**src/rtl/input_sequencer.sv**
```systemverilog
// rtl/input_sequencer.sv - debounced buttons to move/select pulses with turn timer; AUTO_PICK_EN enables auto-pick on timeout

module input_sequencer #(
  parameter int DB_CYCLES    = 16,
  parameter int TICK_CYCLES  = 50_000_000,
  parameter int TURN_SECONDS = 15
) (
  input  logic       clk,
  input  logic       rst,
  input  logic       btn_move,
  input  logic       btn_select,
  input  logic       empty,
  input  logic       finish,
  output logic       move,
  output logic       select,
  output logic [4:0] seconds_left,
  output logic       timeout
);

  localparam int DBW = (DB_CYCLES > 1) ? $clog2(DB_CYCLES) : 1;
  localparam int TW  = (TICK_CYCLES > 1) ? $clog2(TICK_CYCLES) : 1;
  localparam logic [DBW-1:0] DB_LAST   = DBW'(DB_CYCLES - 1);
  localparam logic [TW-1:0]  TICK_LAST = TW'(TICK_CYCLES - 1);
  localparam logic [4:0]     TURN_INIT = 5'(TURN_SECONDS);

`ifdef AUTO_PICK_EN
  typedef enum logic [2:0] {IDLE, AUTO_MOVE, AUTO_WAIT, AUTO_SEL, HALT} state_t;
`else
  typedef enum logic {IDLE, HALT} state_t;
`endif

  // Index 0 is the move button, index 1 the select button.
  logic [1:0]     btn_raw;
  logic [1:0]     sync1_q, sync2_q;
  logic [1:0]     db_q, db_d;
  logic [1:0]     rise;
  logic [DBW-1:0] dbc_q [2];
  logic [DBW-1:0] dbc_d [2];

  state_t         state_q, state_d;
  logic           move_q, move_d;
  logic           select_q, select_d;
  logic           timeout_q, timeout_d;
  logic           mv_pend_q, mv_pend_d;
  logic           sel_pend_q, sel_pend_d;
  logic           sel_cnt_q, sel_cnt_d;
  logic [4:0]     sec_q, sec_d;
  logic [TW-1:0]  tick_q, tick_d;

  logic           slot_free, mv_want, sel_want, tick_wrap;

`ifdef AUTO_PICK_EN
  logic [3:0]     lfsr_q, lfsr_d;
  logic [3:0]     skip_q, skip_d;
  logic [5:0]     step_q, step_d;
  logic           wait_q, wait_d;
`endif

  assign btn_raw = {btn_select, btn_move};

  // Two-flop synchronizers and debounce state for both buttons
  always_ff @(posedge clk or negedge rst) begin
    if (!rst) begin
      sync1_q  <= '0;
      sync2_q  <= '0;
      db_q     <= '0;
      dbc_q[0] <= '0;
      dbc_q[1] <= '0;
    end else begin
      sync1_q  <= btn_raw;
      sync2_q  <= sync1_q;
      db_q     <= db_d;
      dbc_q[0] <= dbc_d[0];
      dbc_q[1] <= dbc_d[1];
    end
  end

  // Accept a new level after DB_CYCLES consecutive differing samples; flag accepted rising edges
  always_comb begin
    db_d     = db_q;
    rise     = '0;
    dbc_d[0] = '0;
    dbc_d[1] = '0;
    for (int i = 0; i < 2; i++) begin
      if (sync2_q[i] != db_q[i]) begin
        if (dbc_q[i] == DB_LAST) begin
          db_d[i] = sync2_q[i];
          rise[i] = sync2_q[i];
        end else begin
          dbc_d[i] = dbc_q[i] + DBW'(1);
        end
      end
    end
  end

  // A pulse may only start when neither output was high in the previous cycle.
  assign slot_free = !move_q && !select_q;
  assign mv_want   = mv_pend_q || rise[0];
  assign sel_want  = sel_pend_q || (rise[1] && !empty);
  assign tick_wrap = (tick_q == TICK_LAST);

  // Pulse arbitration, auto-pick sequencing, turn timer and halt handling
  always_comb begin
    state_d    = state_q;
    move_d     = 1'b0;
    select_d   = 1'b0;
    timeout_d  = 1'b0;
    mv_pend_d  = mv_pend_q;
    sel_pend_d = sel_pend_q;
    sel_cnt_d  = sel_cnt_q;
    sec_d      = sec_q;
    tick_d     = tick_wrap ? '0 : tick_q + TW'(1);
`ifdef AUTO_PICK_EN
    lfsr_d     = {lfsr_q[2:0], lfsr_q[3] ^ lfsr_q[2]};
    skip_d     = skip_q;
    step_d     = step_q;
    wait_d     = wait_q;
`endif

    case (state_q)
      IDLE: begin
        if (slot_free) begin
          if (mv_want) begin
            move_d     = 1'b1;
            mv_pend_d  = 1'b0;
            sel_pend_d = sel_want;
          end else if (sel_want) begin
            select_d   = 1'b1;
            sel_pend_d = 1'b0;
            mv_pend_d  = 1'b0;
          end
        end else begin
          mv_pend_d  = mv_want;
          sel_pend_d = sel_want;
        end
      end
`ifdef AUTO_PICK_EN
      AUTO_MOVE: begin
        if (slot_free) begin
          move_d  = 1'b1;
          step_d  = step_q + 6'd1;
          wait_d  = 1'b0;
          state_d = AUTO_WAIT;
        end
      end
      AUTO_WAIT: begin
        if (!wait_q) begin
          wait_d = 1'b1;
        end else if (skip_q != 4'd0 || empty) begin
          if (step_q >= 6'd32) begin
            // Searched a full lap without a usable tile: give the turn back.
            state_d   = IDLE;
            sec_d     = TURN_INIT;
            sel_cnt_d = 1'b0;
          end else begin
            state_d = AUTO_MOVE;
            if (skip_q != 4'd0) skip_d = skip_q - 4'd1;
          end
        end else begin
          state_d = AUTO_SEL;
        end
      end
      AUTO_SEL: begin
        if (slot_free) begin
          select_d = 1'b1;
          if (!sel_cnt_q) begin
            skip_d  = lfsr_q;
            step_d  = '0;
            state_d = AUTO_MOVE;
          end else begin
            state_d = IDLE;
          end
        end
      end
`endif
      HALT: ;
      default: state_d = IDLE;
    endcase

    // Button requests are discarded outside manual operation.
    if (state_q != IDLE) begin
      mv_pend_d  = 1'b0;
      sel_pend_d = 1'b0;
    end

    if (state_q == IDLE) begin
      if (tick_wrap && sec_q != 5'd0) begin
        sec_d = sec_q - 5'd1;
        if (sec_q == 5'd1) begin
          timeout_d = 1'b1;
          tick_d    = '0;
`ifdef AUTO_PICK_EN
          state_d    = AUTO_MOVE;
          move_d     = 1'b0;
          select_d   = 1'b0;
          mv_pend_d  = 1'b0;
          sel_pend_d = 1'b0;
          skip_d     = lfsr_q;
          step_d     = '0;
`endif
        end
      end
`ifndef AUTO_PICK_EN
      if (timeout_q) sec_d = TURN_INIT;
`endif
    end

    // Two issued selects make one turn.
    if (select_d) begin
      if (sel_cnt_q) begin
        sel_cnt_d = 1'b0;
        sec_d     = TURN_INIT;
      end else begin
        sel_cnt_d = 1'b1;
      end
    end
    if (timeout_d) sel_cnt_d = 1'b0;

    if (finish || state_q == HALT) begin
      state_d    = HALT;
      move_d     = 1'b0;
      select_d   = 1'b0;
      timeout_d  = 1'b0;
      mv_pend_d  = 1'b0;
      sel_pend_d = 1'b0;
      sel_cnt_d  = sel_cnt_q;
      sec_d      = sec_q;
    end
  end

  // Sequencer, timer and output registers
  always_ff @(posedge clk or negedge rst) begin
    if (!rst) begin
      state_q    <= IDLE;
      move_q     <= 1'b0;
      select_q   <= 1'b0;
      timeout_q  <= 1'b0;
      mv_pend_q  <= 1'b0;
      sel_pend_q <= 1'b0;
      sel_cnt_q  <= 1'b0;
      sec_q      <= TURN_INIT;
      tick_q     <= '0;
`ifdef AUTO_PICK_EN
      lfsr_q     <= 4'b1001;
      skip_q     <= '0;
      step_q     <= '0;
      wait_q     <= 1'b0;
`endif
    end else begin
      state_q    <= state_d;
      move_q     <= move_d;
      select_q   <= select_d;
      timeout_q  <= timeout_d;
      mv_pend_q  <= mv_pend_d;
      sel_pend_q <= sel_pend_d;
      sel_cnt_q  <= sel_cnt_d;
      sec_q      <= sec_d;
      tick_q     <= tick_d;
`ifdef AUTO_PICK_EN
      lfsr_q     <= lfsr_d;
      skip_q     <= skip_d;
      step_q     <= step_d;
      wait_q     <= wait_d;
`endif
    end
  end

  assign move         = move_q;
  assign select       = select_q;
  assign timeout      = timeout_q;
  assign seconds_left = sec_q;

endmodule

```
**config.mk**
```make
export PLATFORM = asap7
export DESIGN_NAME = input_sequencer
export DESIGN_NICKNAME = d
export VERILOG_FILES = /design/src/rtl/input_sequencer.sv
export SDC_FILE = /design/constraint.sdc
export NUM_CORES = 1
export LEC_CHECK = 0
export ABC_AREA = 1
export ABC_CLOCK_PERIOD_IN_PS = 330
export CORE_ASPECT_RATIO = 0.7
export CORE_MARGIN = 1
export CORE_UTILIZATION = 60
export CORNER = TC
export CTS_BUF_LIST = BUFx8_ASAP7_75t_R
export DETAILED_ROUTE_END_ITERATION = 10
export DONT_BUFFER_PORTS = 1
export PLACE_DENSITY_LB_ADDON = 0.12
export SETUP_SLACK_MARGIN = 30.0
export SKIP_CTS_REPAIR_TIMING = 1
export SLEW_MARGIN = 25
export SYNTH_ARGS = -nofsm -noshare
export SYNTH_HDL_FRONTEND = slang
export SYNTH_SLANG_ARGS = --single-unit
```
**constraint.sdc**
```tcl
# times in ps, capacitances in fF
create_clock -name clk -period 330 [get_ports clk]
set_input_delay 16.5 -clock clk [delete_from_list [all_inputs] [get_ports clk]]
set_output_delay 16.5 -clock clk [all_outputs]
set_load 2 [all_outputs]
```
==> results.cfg, run 1 <==
[global_route]
grt_pass1_wl_um = 1160
grt_busiest_layer = M2
grt_use_m2_pct = 20.9
grt-ovfl-total = 0
grt_usage_pct = 7.97
grtUsagem4_pct = 2.54
grt_pass1_vias = 2514
use_m3_pct = 14.2
grt_max_degree = 53

[synth]
synth_area_um2 = 44.1
yosysTopAreaCell = DFFASRHQNx1
synthArstFlopShare_pct = 100
yosysWarnings = 1
ys_seq_elements = 52
synth.most_common_cell = INVx1
synth_top_cells_by_area = DFFASRHQNx1 45%, NOR2x1 9.3%, NAND2x1 7.7%, INVx1 5.4%, AND3x1 4.0%
netlist_instances = 316
synth_seq_area_share_pct = 44.7
synthTopCellsByCount = 54 x INVx1, 52 x DFFASRHQNx1, 47 x NOR2x1
yosys.area.top_type_share_pct = 44.7
synth_flop_cell = DFFASRHQNx1
ys_types = 29
syn_area_per_cell_um2 = 0.139

[timing]
whs_ps = 6.49
finalCriticalPeriod_ps = 295
hold_viol = 0
postLayoutSetupSlackWorst_ps = 34.9
drv_slew = 0
max_slew_margin_pct = 35.7
fin_skew_ps = 3.69
max_freq_mhz = 3390
period_share_pct = 89.4
setup-tns-final_ps = 0
finalSetupViolCount = 0
max_slew.worst_pin.slew_ps = 206
grt_setup_unrepaired = true

[setup_path]
worstPathMaxFanout = 7
arrival_ps = 327
rr_startpoint = tick_q[4]
cpPeakStageDelay_ps = 71
critPathKind = reg -> reg
crit_start = tick_q[4]
worstPathCellList = NOR2x1 > AND2x2 > NAND2x1 > NOR2x1 > NAND2x2 > NOR2x2 > INVx4 > OA21x2 > OA21x2
crit_slowest_cell = DFFASRHQNx1
cp.required_ps = 362
start_kind = register
end_kind = register

[route]
final_antenna_net_count = 0
finalWirelength_um = 739
firstDrtPassIters = 3
drcViolationCount = 0
via_count = 2822
routedWlPerCell_um = 1.62
via_per_inst = 6.19
drtIter0Drc = 49

[cells_and_area]
syn_to_final_growth_pct = 17.0
fillers = 394
nets = 409
stdcell_count = 456
final_cell_area_um2 = 51.6
num_antenna_cells = 0
drive_gt1_share_pct = 22.0

[placed_design]
gp_congestion = 0.570
dp_hpwl_um = 544
numPortBuffers = 0
dp_slack_ps = 33.4
dpl-instance-area_um2 = 48.4
dp.cells = 426

[clock_network]
ctsHtreeMaxLevel = 2
cts_tree = done
clock_latency_ps = 50
cts_buffers = 5
cts-root-buf = BUFx8
cts_sinks = 52
cts_buffer_depth = 2
clkTransAtPathRegs_ps = 19

[pwr]
leakagePower_nw = 37.1
p_per_area_mw_per_mm2 = 5600
ir_drop_mv = 2.81

[flow_run]
maxCapViolations = 0

[floorplanning]
die_area_um2 = 112
start_util_pct = 61.5
rows = 26
io_pins = 14
core_region_area_um2 = 71.6
fp.dieW_um = 12.2
die_h_um = 9.17

[hold_path]
hp-start = finish
hp-class = in -> reg

[run_status]
status = completed
-- metal layers --
| metal | wire [um] | share of wire, % | up-vias |
|---|---|---|---|
| M1 | - | - | 1105 |
| M2 | 294 | 40 | 1516 |
| M3 | 341 | 46 | 182 |
| M4 | 86 | 12 | 19 |
| M5 | 16 | 2.2 | 0 |
| M6 | 0 | 0 | 0 |
| M7 | 0 | 0 | - |
-- cell usage in the layout, fill, tap and decap left out, drive strengths merged, types with 6 or more instances in the layout --
master      n
OAI21       9
INV        58
NOR3        6
AND2       14
XOR2       11
AO21       10
NAND2      43
DFFASRHQN  52
NOR2       51
TIEHI      52
OA21        8
NAND3      10
AND3       21
BUF        37
-- power by group --
group / internal, mW / total, mW / switching, mW
clock: 0.0732 / 0.132 / 0.0590
combinational: 0.0125 / 0.0330 / 0.0206
sequential: 0.121 / 0.124 / 0.00287
-- state kept, by name, summed over array words and instances (netlist names), 2 cells and up --
signal and flops:
sync1_q 2, seconds_left 5, dbc_q 8, tick_q 26, db_q 2, sync2_q 2
-- worst paths after layout --
| check | to | slack [ps] | cells past startpoint |
|---|---|---|---|
| min | seconds_left[1] | 6 | 4 |
| max in group asynchronous | tick_q[5] | 209 | 5 |
| max | tick_q[20] | 35 | 9 |
| min reg2reg | sync2_q[1] | 44 | 1 |
| min in group asynchronous | seconds_left[1] | 8 | 4 |
| max reg2reg | tick_q[20] | 35 | 9 |
-- stage by stage --
stage          total power, mW  utilization [%]
3_5_place_dp             0.153             67.5
3_3_place_gp             0.152             67.5
6_report                 0.289             72.0
5_1_grt                  0.298             72.0
2_1_floorplan            0.148                -
4_1_cts                  0.284             69.3
-- cell type report --
type	instances	area (um2)	area share, %
repair buffers	30	2.52	4.89
inverters	57	2.57	4.98
multi-input cells	205	21.7	42.0
flip-flops and latches	52	19.7	38.2
well taps	52	1.52	2.94
clock inverters	1	0.0729	0.141
clock buffers	7	1.22	2.38
tie cells	52	2.27	4.41
-- critical path, delay by kind of cell, from the launching register on --
kind,cells,cell delay (ps)
compound gates,2,45
buf+inv,1,17
flops,1,71
simple gates,6,143
-- cell families (layout without fill, tap and decap cells) --
kind of cell | after synthesis | in the layout | synth area share (%)
xor gates and xnor gates | 15 | 15 | 5.49
buffers and inverters | 58 | 95 | 6.15
DFF | 52 | 52 | 44.7
other | 1 | 52 | 0.0992
and+or+nand+nor | 157 | 157 | 35.7
AOI/OAI and AO/OA | 33 | 33 | 7.81
No activity file was read; power rests on OpenSTA's default activity.
==> inputs of run 2 (changes only) <==
--- a/config.mk
+++ b/config.mk
@@ -6,7 +6,7 @@
 export NUM_CORES = 1
 export LEC_CHECK = 0
 export ABC_AREA = 1
-export ABC_CLOCK_PERIOD_IN_PS = 330
+export ABC_CLOCK_PERIOD_IN_PS = 300
 export CORE_ASPECT_RATIO = 0.7
 export CORE_MARGIN = 1
 export CORE_UTILIZATION = 60
==> constraint.sdc (replaced) <==
# times in ps, capacitances in fF
create_clock -name clk -period 300 [get_ports clk]
set_input_delay 15 -clock clk [delete_from_list [all_inputs] [get_ports clk]]
set_output_delay 15 -clock clk [all_outputs]
set_load 2 [all_outputs]
==> run 2 against run 1 <==
Compared with the run above:
- hold slack got worse by 0.21 ps
- die area did not move
- via count rose by 2.8%
- clock power rose by 11%
- sequential cell count did not move
- combinational power rose by 12%
- largest power group unchanged
- non-clock buffer count rose by 14
- register-to-register slack got worse by 11 ps
==> results.cfg, run 2 (synthesized netlist as in run 1, its figures left out) <==
[setup_path]
cp.required_ps = 332
arrival_ps = 308
cp.depth = 8
rr_worst_depth = 8
cp_num_buf_inv = 0
critPathKind = reg -> reg
end_kind = register
cpPeakStageDelay_ps = 72
worstPathMaxFanout = 6
worstPathCellList = NOR2x2 > NAND2x2 > NOR2x2 > AND3x4 > NAND2x2 > NOR2x2 > NAND2x2 > XOR2x1
path_delay_family = simple AND/OR/NAND/NOR gates
crit_slowest_cell = DFFASRHQNx1
start_kind = register

[route]
routedWlPerCell_um = 1.54
drcViolationCount = 0
finalWirelength_um = 726
drtIter0Drc = 36
via_count = 2902
via_per_inst = 6.17
final_antenna_net_count = 0
firstDrtPassIters = 2

[clock_network]
cts_sinks = 52
cts-root-buf = BUFx8
clkTransAtPathRegs_ps = 18
clock_latency_ps = 49
cts_buffers = 5
cts_buffer_depth = 2
cts_tree = done
ctsHtreeMaxLevel = 2

[floorplanning]
die_area_um2 = 112
core_region_area_um2 = 71.6
fp.dieW_um = 12.2
die_h_um = 9.17
start_util_pct = 61.5
rows = 26
io_pins = 14

[hold_path]
hp-class = in -> reg
hold_path_depth = 4

[timing]
max_slew.worst_pin.slew_ps = 238
max_freq_mhz = 3620
grt_setup_unrepaired = true
max_slew_margin_pct = 25.6
drv_slew = 0
finalCriticalPeriod_ps = 276
fin_skew_ps = 3.21
hold_viol = 0
whs_ps = 6.28
setup-tns-final_ps = 0
finalSetupViolCount = 0
period_share_pct = 92.0

[flow_run]
maxCapViolations = 0

[cells_and_area]
syn_to_final_growth_pct = 20.5
drive_gt1_share_pct = 26.3
nets = 423
fillers = 377
stdcell_count = 470
num_antenna_cells = 0
layout_common_cells = 52 x INVx1, 52 x DFFASRHQNx1, 52 x TIEHIx1
largest_register_ffs = 26
regMostFlops = tick_q

[run_status]
status = completed

[global_route]
grt_max_degree = 53
grt_pass1_wl_um = 1140
grt_usage_pct = 7.79
grt_pass1_vias = 2480
grt-ovfl-total = 0

[placed_design]
dp.cells = 433
gp_congestion = 0.578
dp_hpwl_um = 549
numPortBuffers = 0

[pwr]
ir_drop_mv = 3.36
p_per_area_mw_per_mm2 = 6000
leakagePower_nw = 40.8
[run 2: cell count changes in the layout (fill, tap and decap cells not counted), sizes merged]
cell	delta
BUF	+14
[run 2: per-stage QoR]
| stage | setup WS, ps | power [mW] | utilization (%) | cell area (um2) |
|---|---|---|---|---|
| 6_report | 24.1 | 0.319 | 74.2 | 53.1 |
| 5_1_grt | 14.1 | 0.328 | 74.2 | 53.1 |
| 4_1_cts | 10.3 | 0.313 | 70.2 | 50.3 |
| 3_5_place_dp | 15.1 | 0.168 | 68.4 | 49.0 |
| 3_3_place_gp | 15.9 | 0.168 | 68.4 | 49.0 |
| 2_1_floorplan | 20.1 | 0.163 | - | 46.3 |
[run 2: layout make-up]
type / instances / area (um2) / share of cell area (%)
multi-input cells: 205 / 22.0 / 41.5
flip-flops and latches: 52 / 19.7 / 37.1
repair buffers: 44 / 3.70 / 6.97
inverters: 57 / 2.60 / 4.88
tie cells: 52 / 2.27 / 4.28
well taps: 52 / 1.52 / 2.85
clock buffers: 7 / 1.22 / 2.31
clock inverters: 1 / 0.0729 / 0.137
[run 2: tightest hold or removal path, cell delays in order]
cell and delay (ps):
BUFx2 17, INVx1 11, AO21x1 20, OAI21x1 8
[run 2: worst paths after layout]
check                                start         endpoint  slack, ps
worst max-delay path             tick_q[0]       tick_q[24]         24
worst min-delay path                finish  seconds_left[1]          6
worst max register to register   tick_q[0]       tick_q[24]         24
worst min register to register  sync1_q[1]       sync2_q[1]         45
max in group asynchronous              rst  seconds_left[2]        187
min in group asynchronous              rst       tick_q[25]         10
[run 2: report_power, final]
part | internal [mW] | leakage, nW | switching [mW] | total [mW]
combinational | 0.0140 | 31.0 | 0.0230 | 0.0371
sequential | 0.133 | 8.04 | 0.00310 | 0.136
clock | 0.0806 | 1.75 | 0.0653 | 0.146
total | 0.228 | 40.8 | 0.0914 | 0.319
[run 2: metal layers]
metal | up-vias | track usage [%] | wire [um]
M1 | 1133 | - | -
M2 | 1595 | 21.4 | 311
M3 | 159 | 13.7 | 334
M4 | 15 | 2.04 | 70
M5 | 0 | 1.18 | 10
M6 | 0 | 0 | 0
M7 | - | 0 | 0
==> inputs of run 3 (changes only) <==
--- a/config.mk
+++ b/config.mk
@@ -14,7 +14,7 @@
 export CTS_BUF_LIST = BUFx8_ASAP7_75t_R
 export DETAILED_ROUTE_END_ITERATION = 10
 export DONT_BUFFER_PORTS = 1
-export PLACE_DENSITY_LB_ADDON = 0.12
+export PLACE_DENSITY = 0.76
 export SETUP_SLACK_MARGIN = 30.0
 export SKIP_CTS_REPAIR_TIMING = 1
 export SLEW_MARGIN = 25
==> run 3 against run 2 <==
Compared with the run above:
- die area unchanged
- first-iteration DRC count grew to 2.8 times the previous value
- wire length is 4.1% higher
- sequential share of layout area is 1.2 points lower
- global-route usage increased by 0.26 points
- critical path type unchanged
- register-to-register slack worse by 4 ps
- design area up 3.3%
- combinational power shrank 4%
- clock power decreased by 11%
==> results.cfg, run 3 (synthesized netlist as in run 1, its figures left out) <==
[timing]
finalCriticalPeriod_ps = 280
finalSetupViolCount = 0
setup-tns-final_ps = 0
max_slew.worst_pin.slew_ps = 237
max_freq_mhz = 3570
max_slew_margin_pct = 25.8
period_share_pct = 93.3
postLayoutSetupSlackWorst_ps = 20.0
drv_slew = 0
fin_skew_ps = 3.66
hold_viol = 0
grt_setup_unrepaired = true

[placed_design]
dp_hpwl_um = 544
gp_congestion = 0.562
numPortBuffers = 0
dp_slack_ps = 16.9

[pwr]
seqPwrFrac_pct = 45.0
p_per_area_mw_per_mm2 = 5500
clkPwrFrac_pct = 43.2
p_int_uw = 207
leakagePower_nw = 45.1
switching_power_uw = 94.7
power_frac_comb_pct = 11.8
ir_drop_mv = 2.64
p_sw_share_pct = 31.4

[cells_and_area]
nets = 440
fillers = 365
regMostFlops = tick_q
layout_common_cells = 52 x DFFASRHQNx1, 52 x TIEHIx1, 51 x INVx1
syn_to_final_growth_pct = 24.6
largest_register_ffs = 26
fin_util_pct = 76.6
num_antenna_cells = 0
drive_gt1_share_pct = 29.9

[floorplanning]
core_region_area_um2 = 71.6
die_area_um2 = 112
start_util_pct = 61.5
io_pins = 14
rows = 26
fp.dieW_um = 12.2
die_h_um = 9.17

[setup_path]
cpPeakStageDelay_ps = 69
start_kind = register
end_kind = register
arrival_ps = 314
rr_worst_depth = 9
worstPathMaxFanout = 5
critPathKind = reg -> reg
crit_slowest_cell = DFFASRHQNx1
cp.required_ps = 334
worstPathCellList = NAND2x1 > NOR2x1 > NAND2x1 > NOR2x1 > NAND2x2 > NOR2x2 > INVx4 > OA21x2 > OA21x2

[clock_network]
clkTransAtPathRegs_ps = 19
cts_tree = done
cts_sinks = 52
cts_buffers = 5
ctsHtreeMaxLevel = 2
cts-root-buf = BUFx8
cts_buffer_depth = 2
clock_latency_ps = 51

[global_route]
grt-ovfl-total = 0
grt_pass1_wl_um = 1180
grt_max_degree = 53
grt_usage_pct = 8.05
grt_pass1_vias = 2480

[route]
drcViolationCount = 0
final_antenna_net_count = 0
finalWirelength_um = 756
drtIter0Drc = 101
via_count = 2960
via_per_inst = 6.08
firstDrtPassIters = 4
routedWlPerCell_um = 1.55

[run_status]
status = completed

[hold_path]
hold_path_depth = 4
hp-class = in -> reg

[flow_run]
maxCapViolations = 0
[run 3: cell count changes in the layout (fill, tap and decap cells not counted), moves of 2 or more]
cell,delta
AND3x1,-2
BUFx3,+12
BUFx6f,+5
BUFx8,-2
INVx3,+2
[run 3: routing by layer]
metal | GRT usage [%] | share of wire (%) | wire [um] | vias to the layer above
M7 | 0 | 0 | 0 | -
M5 | 1.77 | 2.0 | 15 | 0
M6 | 0 | 0 | 0 | 0
M3 | 13.1 | 44 | 333 | 178
M1 | - | - | - | 1166
M4 | 2.36 | 12 | 93 | 15
M2 | 22.7 | 41 | 312 | 1601
[run 3: final cells by class]
class	count	area [um2]	area share, %
clock buffers	5	0.875	1.59
clock inverters	3	0.219	0.398
inverters	57	2.61	4.75
multi-input cells	205	22.2	40.5
flip-flops and latches	52	19.7	35.9
well taps	52	1.52	2.76
tie cells	52	2.27	4.14
repair buffers	61	5.48	9.98
[run 3: critical path, delay by kind of cell, from the launching register on]
kind	cells	cell delay, ps
AO/OA/AOI/OAI	2	45
flip-flops	1	69
AND/OR/NAND/NOR	6	132
buffers and inverters	1	15
[run 3: worst paths after layout]
check	startpoint	endpoint	slack (ps)
worst max register to register	tick_q[7]	tick_q[20]	20
worst min register to register	sync1_q[1]	sync2_q[1]	47
min in group asynchronous	rst	tick_q[22]	7
max in group asynchronous	rst	seconds_left[2]	189
worst min-delay path	finish	seconds_left[1]	4
worst max-delay path	tick_q[7]	tick_q[20]	20
[run 3: metrics by stage]
| step | total power [mW] | hold slack (ps) | area [um2] | std cells |
|---|---|---|---|---|
| global placement | 0.167 | -4.84 | 49.0 | 433 |
| CTS | 0.297 | -60.7 | 50.1 | 441 |
| finish | 0.302 | 3.93 | 54.9 | 487 |
| global route | 0.312 | 5.34 | 54.9 | 487 |
| floorplan | 0.163 | -11.7 | 46.3 | 367 |
| detailed placement | 0.168 | -4.84 | 49.0 | 433 |
[run 3: power groups by stage]
stage,Sequential (mW),Combinational [mW],Clock (mW)
after CTS,0.136,0.0284,0.132
final,0.136,0.0357,0.130
after global routing,0.136,0.0382,0.138
after detailed placement,0.140,0.0284,0
after floorplan,0.141,0.0218,0
after global placement,0.140,0.0279,0
